===== src/rtl/sar_converter.sv =====
// sar_converter: behavioural successive-approximation converter.
// Answers a level-sensitive soc/eoc handshake and binary-searches vin over N
// clock steps, one result bit per clock. The result appears on x on the same
// edge that eoc rises.
//
// Optional feature (macro SAR_SAMPLE_HOLD_EN):
//   defined   - vin is captured into a held register on the IDLE->ARMED edge
//               and every search step compares against that captured value.
//   undefined - there is no held register; each search step compares against
//               the live vin seen on that clock.

module sar_converter #(
    parameter int N = 8
) (
    input  logic         clock,
    input  logic         reset_,
    input  logic         soc,
    input  logic [N-1:0] vin,
    output logic         eoc,
    output logic [N-1:0] x
);

    // Mask value loaded at the start of a search: only the MSB is set.
    localparam logic [N-1:0] MSB_MASK = {1'b1, {(N-1){1'b0}}};

    typedef enum logic [1:0] {
        ST_IDLE  = 2'd0,
        ST_ARMED = 2'd1,
        ST_CONV  = 2'd2
    } state_t;

    state_t       state_reg;
    state_t       state_next;
    logic [N-1:0] result_reg;
    logic [N-1:0] result_next;
    logic [N-1:0] mask_reg;
    logic [N-1:0] mask_next;
    logic [N-1:0] x_reg;
    logic [N-1:0] x_next;
    logic         eoc_reg;
    logic         eoc_next;

    // Value the search compares against, and the candidate for this step.
    logic [N-1:0] ref_val;
    logic [N-1:0] trial;
    logic [N-1:0] step_result;

`ifdef SAR_SAMPLE_HOLD_EN
    logic [N-1:0] held_reg;
    logic [N-1:0] held_next;

    // Sample-and-hold register: holds the vin captured at the start of a request.
    always_ff @(posedge clock or negedge reset_) begin
        if (!reset_) begin
            held_reg <= '0;
        end else begin
            held_reg <= held_next;
        end
    end

    assign ref_val = held_reg;
`else
    assign ref_val = vin;
`endif

    // Candidate bit pattern for the current step: the bits kept so far plus
    // the bit under test.
    genvar gi;
    generate
        for (gi = 0; gi < N; gi++) begin : g_trial
            assign trial[gi] = result_reg[gi] | mask_reg[gi];
        end
    endgenerate

    // Keep the tested bit only when the candidate does not exceed the reference.
    // Both operands are N-bit unsigned, so no overflow is possible.
    assign step_result = (trial <= ref_val) ? trial : result_reg;

    // State and datapath registers; reset returns to idle with eoc high and x cleared.
    always_ff @(posedge clock or negedge reset_) begin
        if (!reset_) begin
            state_reg  <= ST_IDLE;
            result_reg <= '0;
            mask_reg   <= '0;
            x_reg      <= '0;
            eoc_reg    <= 1'b1;
        end else begin
            state_reg  <= state_next;
            result_reg <= result_next;
            mask_reg   <= mask_next;
            x_reg      <= x_next;
            eoc_reg    <= eoc_next;
        end
    end

    // Next-state and datapath control for the handshake and the bit search.
    always_comb begin
        state_next  = state_reg;
        result_next = result_reg;
        mask_next   = mask_reg;
        x_next      = x_reg;
        eoc_next    = eoc_reg;
`ifdef SAR_SAMPLE_HOLD_EN
        held_next   = held_reg;
`endif

        unique case (state_reg)
            ST_IDLE: begin
                eoc_next = 1'b1;
                if (soc) begin
                    // Accept the request; busy is signalled one clock later.
                    eoc_next   = 1'b0;
                    state_next = ST_ARMED;
`ifdef SAR_SAMPLE_HOLD_EN
                    held_next  = vin;
`endif
                end
            end

            ST_ARMED: begin
                // The search starts only once the requester has dropped soc,
                // so a requester that holds soc can stall here indefinitely.
                if (!soc) begin
                    result_next = '0;
                    mask_next   = MSB_MASK;
                    state_next  = ST_CONV;
                end
            end

            ST_CONV: begin
                // soc is ignored while the search runs.
                result_next = step_result;
                mask_next   = mask_reg >> 1;
                if (mask_reg[0]) begin
                    // Last bit decided: publish the result and signal done together.
                    x_next     = step_result;
                    eoc_next   = 1'b1;
                    state_next = ST_IDLE;
                end
            end

            default: begin
                state_next = ST_IDLE;
                eoc_next   = 1'b1;
            end
        endcase
    end

    assign eoc = eoc_reg;
    assign x   = x_reg;

endmodule


===== config.mk =====
export PLATFORM = asap7
export DESIGN_NAME = sar_converter
export DESIGN_NICKNAME = d
export VERILOG_FILES = /design/src/rtl/sar_converter.sv
export SDC_FILE = /design/constraint.sdc
export NUM_CORES = 1
export LEC_CHECK = 0
export ABC_AREA = 1
export CAP_MARGIN = 20
export CORE_UTILIZATION = 42
export CORNER = WC
export CTS_BUF_LIST = BUFx2_ASAP7_75t_R BUFx4_ASAP7_75t_R BUFx8_ASAP7_75t_R
export DETAILED_ROUTE_END_ITERATION = 10
export DONT_BUFFER_PORTS = 1
export PLACE_DENSITY = 0.63
export SYNTH_ARGS = -nofsm -noshare
export SYNTH_HDL_FRONTEND = slang
export SYNTH_SLANG_ARGS = --single-unit

===== constraint.sdc =====
# times in ps, capacitances in fF
create_clock -name clock -period 450 [get_ports clock]
set_clock_uncertainty 5 [all_clocks]
set_input_delay 67.5 -clock clock [delete_from_list [all_inputs] [get_ports clock]]
set_output_delay 67.5 -clock clock [all_outputs]
set_load 2 [all_outputs]

==> flow_summary.yaml, run 1 <==
run_status:
  outcome: "finished, final reports clean"
critical_path:
  r2r_cells: 8
  cp.depth: 8
  cp_num_buf_inv: 0
  crit_type: "reg -> reg"
  reg2reg_slack_ps: 24
  start_kind: "flip-flop"
  crit_path_cell_trace: "NAND2x2, XOR2x1, NOR2x1, AOI21x1, OAI21x1, NAND2x2, AOI21x1, AOI21x1"
  cp_common_cell: "AOI21x1"
  required_ps: 495
  r2r_end: "x[2]"
  worst_path_dominant_cell_family: "flip-flops"
  crit_path_end_kind: "flip-flop"
  endpoint: "x[2]"
  cp-startpoint: "result_reg[7]"
  crit_fanout: 7
  max_stage_delay_ps: 126
  arrival_ps: 471
  r2r-start: "result_reg[7]"
  crit_path_top_delay_cell: "DFFASRHQNx1"
yosys:
  avgSynthCellArea_sq_um: 0.139
  syn_area_sq_um: 24.0
  yosys-top-cells-area: "DFFASRHQNx1 43%, AOI21x1 12%, NOR2x1 8.0%, INVx1 6.2%, XOR2x1 3.6%"
  ys_async_sr_fraction: 1.00
  syn-instance-count: 173
  ys.flop_type: "DFFASRHQNx1"
  synthDistinctLibCells: 25
  ys_ff_latch: 27
  synth_area_leader_cell: "DFFASRHQNx1"
  synth.top_cell.area_share: 0.426
  ys_seq_area_frac: 0.426
  yosysWarnings: 1
global_routing:
  grtUsagem2: 0.127
  gr-total-overflow: 0
  top_usage_layer: "M2"
  grtUsagem3: 0.123
  grt.total_usage: 0.0602
  grt_max_degree: 28
  gr-usage-m4: 0.0193
  grt_pass1_wl_um: 681
  grt_pass1_vias: 1433
timing:
  hold_slack_ps: 3.57
  setup_violations: 0
  fin_crit_sh: 0.946
  max-slew-margin-rel: 0.434
  worst_pin_slew_ps: 181
  hold_viol_final: 0
  final-max-slew-violation-count: 0
  fmax_ghz: 2.35
  tns_ps: 0
  rsz0062_at_grt: "no"
  min_period_ps: 426
floorplan:
  die_area_sq_um: 91.4
  core_area_sq_um: 54.7
  pin_count: 20
  dieWidth_um: 9.56
  core.rowCount: 27
  initial_utilization: 0.439
  die_h_um: 9.56
drt:
  drc: 0
  vias: 1454
  drt-total-wl_um: 407
  avgViaCountPerCell: 5.68
  drtIter0Drc: 25
  wl_m3_um: 202
  drt-m2-wl_um: 142
  ant_nets: 0
  dr.pass1.iters: 4
  m4_length_um: 43
  wl_per_cell_um: 1.59
final_layout:
  areaGrowthSynthToFinish_pct: 12.0
  layout-drive-gt1-share: 0.153
  diodes: 0
  final_core_util: 0.491
  final_nets: 214
clock_tree:
  ctsResizeCount: 0
  clk_latency_ps: 78
  path_clk_slew_ps: 74
  cts-root-buf: "BUFx2"
  hold_buffers: 3
  cts_buffers: 3
  cts-htree-levels: 1
  postCtsSetupBuffers: 0
  clock-sinks: 27
  cts_tree: "done"
  clockBufferDepth: 2
placement:
  place_congestion: 0.516
  dp_hpwl_um: 335
  portBuffers: 0
flow_run:
  max_cap_viol_count: 0
pwr:
  p_leak_nw: 240
  power_density_nw_per_um2: 9100
  peakVddDrop_uv: 2080
min_path:
  hp-class: "in -> async"
[through the flow]
stage	power (mW)	area (sq um)	std cells	setup WS, ps
finish	0.244	26.9	256	24.1
detailed placement	0.221	26.3	249	35.5
floorplan	0.211	25.1	199	58.8
global placement	0.218	26.3	249	40.3
global route	0.256	26.9	256	4.15
CTS	0.246	26.9	256	21.9
[report_power, final]
| part | leakage, nW | total, mW | switching (mW) | internal [mW] |
|---|---|---|---|---|
| Sequential | 61.9 | 0.0873 | 0.0162 | 0.0710 |
| Combinational | 174 | 0.134 | 0.0802 | 0.0533 |
| Clock | 4.24 | 0.0236 | 0.0171 | 0.00644 |
| Total | 240 | 0.244 | 0.113 | 0.131 |
[cell usage after synthesis, drive strengths merged, types with 5 or more instances]
library cell	n
BUF	11
AOI21	24
DFFASRHQN	27
NOR2	22
XOR2	5
OA21	7
AO32	7
INV	35
NAND2	11
[per-layer routing]
layer,part of all wire,up-vias
M7,0,-
M6,0,0
M2,0.35,797
M1,-,565
M4,0.11,18
M3,0.50,74
M5,0.047,0
[cell usage in the layout, fill, tap and decap left out, types with 2 or more instances in the layout]
master        n
AND2x2        2
AND3x1        3
AO21x1        4
AO32x1        7
AOI21x1      24
BUFx2        12
DFFASRHQNx1  27
INVx1        34
NAND2x1       7
NAND2x2       4
NAND3x1       3
NOR2x1       22
NOR3x1        2
OA21x2        7
OAI21x1       4
TIEHIx1      27
XOR2x1        5
[worst min path at each step]
stage	startpoint	endpoint	slack, ps
floorplan	reset_	eoc	20
global placement	reset_	eoc	23
detailed placement	reset_	eoc	23
CTS	reset_	x[3]	4
global route	reset_	x[7]	5
finish	reset_	mask_reg[2]	4
[cell families after synthesis]
logic type               Yosys count  synth area share
AO/OA/AOI/OAI                     47             0.221
buffers and inverters             46             0.104
AND/OR/NAND/NOR                   45             0.198
flip-flops                        27             0.426
XOR/XNOR                           6            0.0437
adder cells (fa/ha/maj)            1           0.00547
other                              1           0.00182
[final cells by class]
type | count | area (sq um)
tie | 27 | 1.18
inverter | 35 | 1.55
tap | 54 | 1.57
clock buffer | 3 | 0.219
fill | 287 | 27.8
clock inverter | 1 | 0.0875
sequential | 27 | 10.2
timing repair buffer | 10 | 0.802
multi-input combinational | 99 | 11.2
Power figures use the tool's default switching activity.
==> run 2: changes to the inputs <==
--- a/config.mk
+++ b/config.mk
@@ -12,7 +12,7 @@
 export CTS_BUF_LIST = BUFx2_ASAP7_75t_R BUFx4_ASAP7_75t_R BUFx8_ASAP7_75t_R
 export DETAILED_ROUTE_END_ITERATION = 10
 export DONT_BUFFER_PORTS = 1
-export PLACE_DENSITY = 0.63
+export PLACE_DENSITY = 0.65
 export SYNTH_ARGS = -nofsm -noshare
 export SYNTH_HDL_FRONTEND = slang
 export SYNTH_SLANG_ARGS = --single-unit
==> constraint.sdc (replaced) <==
# times in ps, capacitances in fF
create_clock -name clock -period 360 [get_ports clock]
set_clock_uncertainty 5 [all_clocks]
set_input_delay 54 -clock clock [delete_from_list [all_inputs] [get_ports clock]]
set_output_delay 54 -clock clock [all_outputs]
set_load 2 [all_outputs]
==> run 2 against run 1 <==
Effect of this change:
- hold slack improved by 3.5 ps
- via count rose by 6.5%
- first-iteration DRC count rose by 130%
- sequential power rose by 20%
- power rose by 31%
- non-clock buffer count rose by 17
- die area did not move
- clock power rose by 21%
- critical path depth did not move
- maximum frequency rose by 3.5%
- combinational power rose by 40%
- sequential share of layout area fell by 1.7 points
- the run now ends with setup timing unresolved
==> flow_summary.yaml, run 2 (synthesis results as in run 1) <==
run_status:
  outcome: "finished with violations"
  violations: "setup timing"
drt:
  ant_nets: 0
  drtIter0Drc: 58
  drc: 0
  vias: 1548
  drt-total-wl_um: 401
  avgViaCountPerCell: 5.67
  wl_per_cell_um: 1.47
  dr.pass1.iters: 2
global_routing:
  grt_pass1_vias: 1458
  gr-total-overflow: 0
  grt_max_degree: 28
  grt.total_usage: 0.0576
  grt_pass1_wl_um: 656
clock_tree:
  cts_tree: "done"
  cts_buffers: 3
  clock-sinks: 27
  clk_latency_ps: 75
  path_clk_slew_ps: 67
  cts-htree-levels: 1
  clockBufferDepth: 2
  cts-root-buf: "BUFx2"
min_path:
  hp-class: "in -> reg"
timing:
  min_period_ps: 412
  final-max-slew-violation-count: 0
  hold_viol_final: 0
  rsz0062_at_grt: "yes"
  worst_pin_slew_ps: 185
  fmax_ghz: 2.43
  max-slew-margin-rel: 0.422
  tns_ps: -681
  finalWorstSetupSlack_ps: -51.5
  fin_crit_sh: 1.14
  hold_slack_ps: 7.10
  setup_violations: 16
placement:
  portBuffers: 0
  place_congestion: 0.543
  dp_hpwl_um: 328
pwr:
  p_seq_frac: 0.328
  p_leak_nw: 265
  peakVddDrop_uv: 1860
  power.switching_uw: 144
  fin_total_pwr_uw: 321
  p_int_uw: 177
  sw_frac_of_total: 0.448
  clockPowerShare: 0.089
  power_frac_comb: 0.583
  power_density_nw_per_um2: 11400
final_layout:
  areaGrowthSynthToFinish_pct: 17.3
  diodes: 0
  final_cell_mix: "33 x INVx1, 27 x BUFx2, 27 x DFFASRHQNx1, 27 x TIEHIx1, 24 x AOI21x1"
  final_core_util: 0.515
  fillCellCount: 291
  final_nets: 231
  layout-drive-gt1-share: 0.224
  final_common_cell: "INVx1"
floorplan:
  pin_count: 20
  dieWidth_um: 9.56
  die_area_sq_um: 91.4
  initial_utilization: 0.439
  die_h_um: 9.56
  core.rowCount: 27
  core_area_sq_um: 54.7
critical_path:
  worst_path_dominant_cell_family: "simple AND/OR/NAND/NOR gates"
  crit_path_top_delay_cell: "DFFASRHQNx1"
  crit_path_end_kind: "flip-flop"
  start_kind: "flip-flop"
  arrival_ps: 455
  cp_num_buf_inv: 1
  crit_type: "reg -> reg"
  crit_fanout: 7
  crit_path_cell_trace: "NAND3x1, NAND2x1, BUFx3, NOR3x1, NAND3x2, NAND2x2, AOI21x1, AOI21x1"
  max_stage_delay_ps: 124
  cp_common_cell: "AOI21x1"
  required_ps: 404
flow_run:
  max_cap_viol_count: 0
run 2: metal layers:
layer,up-vias,wire (um),track usage,share of wire
M4,15,39,0.0156,0.097
M2,847,139,0.117,0.35
M1,599,-,-,-
M6,0,0,0,0
M3,87,206,0.123,0.51
M7,-,0,0,0
M5,0,16,0.0235,0.040
run 2: layout make-up:
class | count | area (sq um) | area share
Multi-Input combinational cell | 99 | 11.2 | 0.399
Tie cell | 27 | 1.18 | 0.0419
Sequential cell | 27 | 10.2 | 0.364
Timing Repair Buffer | 27 | 2.08 | 0.0741
Tap cell | 54 | 1.57 | 0.0559
Inverter | 35 | 1.56 | 0.0554
Clock buffer | 4 | 0.292 | 0.0104
run 2: path summary, 6_finish.rpt:
check / startpoint / cells past startpoint / endpoint / slack [ps]
max: result_reg[3] / 8 / x[4] / -52
min: soc / 3 / eoc / 7
max reg2reg: result_reg[3] / 8 / x[4] / -52
min reg2reg: eoc / 1 / eoc / 81
max in group asynchronous: reset_ / 2 / eoc / 248
min in group asynchronous: reset_ / 2 / x[2] / 16
run 2: metrics by stage:
| step | worst slack [ps] | cells | cell area (sq um) |
|---|---|---|---|
| 2_1_floorplan | -29.7 | 199 | 25.2 |
| 3_3_place_gp | -36.9 | 262 | 27.3 |
| 3_5_place_dp | -42.5 | 262 | 27.3 |
| 4_1_cts | -48.9 | 272 | 28.1 |
| 5_1_grt | -67.5 | 273 | 28.2 |
| 6_report | -51.5 | 273 | 28.2 |
run 2: worst min-delay path: cells and delay by family:
kind	cells	cell delay [ps]
AOI/OAI and AO/OA	1	15
and+or+nand+nor	1	30
buffers and inverters	1	21
run 2: what timing repair did:
item / 4_1_cts / 5_1_grt
pin swaps: 4 / 3
endpoints found under the hold margin: 30 / 0
hold buffers: 4 / 0
setup buffers: 2 / 1
setup endpoints to repair: 16 / 16
resized for setup: 1 / 0
run 2: power groups by stage:
stage	clock network [mW]	registers [mW]	logic (mW)
3_3_place_gp	0	0.107	0.178
6_report	0.0286	0.105	0.187
5_1_grt	0.0306	0.107	0.197
3_5_place_dp	0	0.107	0.181
4_1_cts	0.0292	0.105	0.186
2_1_floorplan	0	0.110	0.155
==> run 3: changes to the inputs <==
--- a/config.mk
+++ b/config.mk
@@ -7,12 +7,12 @@
 export LEC_CHECK = 0
 export ABC_AREA = 1
 export CAP_MARGIN = 20
-export CORE_UTILIZATION = 42
+export CORE_UTILIZATION = 25
 export CORNER = WC
 export CTS_BUF_LIST = BUFx2_ASAP7_75t_R BUFx4_ASAP7_75t_R BUFx8_ASAP7_75t_R
 export DETAILED_ROUTE_END_ITERATION = 10
 export DONT_BUFFER_PORTS = 1
-export PLACE_DENSITY = 0.65
+export PLACE_DENSITY = 0.46
 export SYNTH_ARGS = -nofsm -noshare
 export SYNTH_HDL_FRONTEND = slang
 export SYNTH_SLANG_ARGS = --single-unit
==> run 3 against run 2 <==
Effect of this change:
- the flow still finishes with violations (setup timing)
- highest routed layer unchanged
- sequential share of layout area decreased by 1.2 points
- power increased by 1.5%
- via count decreased by 0.45%
- global-route usage decreased by 1.7 points
- largest power group unchanged
- maximum frequency increased by 1.7%
- non-clock buffer count increased by 3
- critical endpoint is now x[5]
- register-to-register slack improved by 7 ps
- combinational power increased by 2%
- clock-buffer cell count unchanged
- first-iteration DRC count decreased by 47%
- setup slack improved by 6.7 ps
- hold slack got worse by 3.9 ps
==> flow_summary.yaml, run 3 (synthesis results as in run 1) <==
run_status:
  outcome: "finished with violations"
  violations: "setup timing"
timing:
  fmax_ghz: 2.47
  hold_viol_final: 0
  rsz0062_at_grt: "yes"
  worst_pin_slew_ps: 187
  finalWorstSetupSlack_ps: -44.8
  final-max-slew-violation-count: 0
  hold_slack_ps: 3.24
  fin_crit_sh: 1.12
  max-slew-margin-rel: 0.416
  setup_violations: 16
  min_period_ps: 405
drt:
  drc: 0
  drt-total-wl_um: 434
  wl_per_cell_um: 1.49
  avgViaCountPerCell: 5.28
  wl_m3_um: 198
  dr.pass1.iters: 3
  ant_nets: 0
  drt-m2-wl_um: 191
  vias: 1541
  m4_length_um: 30
  drtIter0Drc: 31
floorplan:
  die_area_sq_um: 139
  core_area_sq_um: 91.9
  initial_utilization: 0.261
  dieWidth_um: 11.8
  pin_count: 20
  die_h_um: 11.8
  core.rowCount: 35
critical_path:
  r2r_cells: 9
  arrival_ps: 449
  crit_path_cell_trace: "AOI21x1, INVx1, NAND2x1, NOR2x1, AOI21x1, OAI21x1, NAND2x2, AOI21x1, AOI21x1"
  max_stage_delay_ps: 128
  required_ps: 404
  reg2reg_slack_ps: -45
  crit_path_end_kind: "flip-flop"
  crit_path_top_delay_cell: "DFFASRHQNx1"
  start_kind: "flip-flop"
  crit_fanout: 7
  crit_type: "reg -> reg"
  cp_common_cell: "AOI21x1"
final_layout:
  layout-drive-gt1-share: 0.243
  areaGrowthSynthToFinish_pct: 21.3
  final_cell_mix: "33 x INVx1, 29 x BUFx2, 27 x DFFASRHQNx1, 27 x TIEHIx1, 24 x AOI21x1"
  fillCellCount: 473
  final_common_cell: "INVx1"
  diodes: 0
  final_core_util: 0.317
  final_nets: 234
  stdcell_count: 292
clock_tree:
  clock-sinks: 27
  cts_buffers: 3
  path_clk_slew_ps: 71
  clockBufferDepth: 2
  cts-root-buf: "BUFx2"
  cts-htree-levels: 1
  clk_latency_ps: 76
  cts_tree: "done"
global_routing:
  grt_pass1_wl_um: 711
  grt.total_usage: 0.0409
  grt_pass1_vias: 1445
  grt_max_degree: 28
  gr-total-overflow: 0
pwr:
  power_density_nw_per_um2: 11200
  p_leak_nw: 275
  fin_total_pwr_uw: 326
  peakVddDrop_uv: 1840
min_path:
  hp-class: "in -> reg"
  whs_path_depth: 3
placement:
  place_congestion: 0.523
  detailedPlace.worstSlack_ps: -43.0
  dp_hpwl_um: 354
  portBuffers: 0
  dp_cells: 282
flow_run:
  max_cap_viol_count: 0
## run 3: cell types whose count changed in the layout (fill, tap and decap cells not counted), sizes merged
| cell | delta |
|---|---|
| BUF | +3 |
## run 3: layout make-up
cell class | instances | area (sq um) | share of cell area
Timing Repair Buffer | 30 | 2.38 | 0.0817
Clock buffer | 4 | 0.292 | 0.0100
Inverter | 35 | 1.56 | 0.0536
Tap cell | 70 | 2.04 | 0.0701
Tie cell | 27 | 1.18 | 0.0406
Multi-Input combinational cell | 99 | 11.4 | 0.392
Sequential cell | 27 | 10.2 | 0.352
## run 3: power breakdown
part	total (mW)	switching (mW)	internal, mW
clock	0.0293	0.0204	0.00886
combinational	0.191	0.108	0.0827
sequential	0.105	0.0165	0.0887
total	0.326	0.145	0.180
## run 3: metrics by stage
stage	cell area, sq um	TNS [ps]
6_report	29.1	-624
5_1_grt	29.1	-929
4_1_cts	28.8	-710
3_5_place_dp	28.2	-599
3_3_place_gp	28.2	-521
2_1_floorplan	25.2	-397
## run 3: what timing repair did
| item | CTS | global route |
|---|---|---|
| endpoints found under the setup margin | 16 | 17 |
| gates resized for setup | 1 | 2 |
| hold buffers | 4 | 0 |
| hold endpoints to repair | 30 | 0 |
| setup buffers | 1 | 1 |
| gates cloned | 0 | 0 |
| pin swaps | 4 | 5 |
## run 3: path summary, 6_finish.rpt
check                               end           from
min in group asynchronous  state_reg[1]         reset_
min reg2reg                         eoc            eoc
max in group asynchronous           eoc         reset_
max                                x[5]  result_reg[2]
max reg2reg                        x[5]  result_reg[2]
min                                 eoc            soc
## run 3: layer usage
metal / vias to the layer above / global-route usage / part of all wire
M7: - / 0 / 0
M6: 0 / 0 / 0
M5: 0 / 0.0153 / 0.032
M4: 7 / 0.0125 / 0.069
M3: 58 / 0.0770 / 0.46
M2: 870 / 0.0959 / 0.44
M1: 606 / - / -
## run 3: worst max-delay path, delay by kind of cell, from the launching register on
kind / cells / cell delay, ps
compound gates: 5 / 134
simple gates: 3 / 89
flops: 1 / 128
buf+inv: 1 / 19
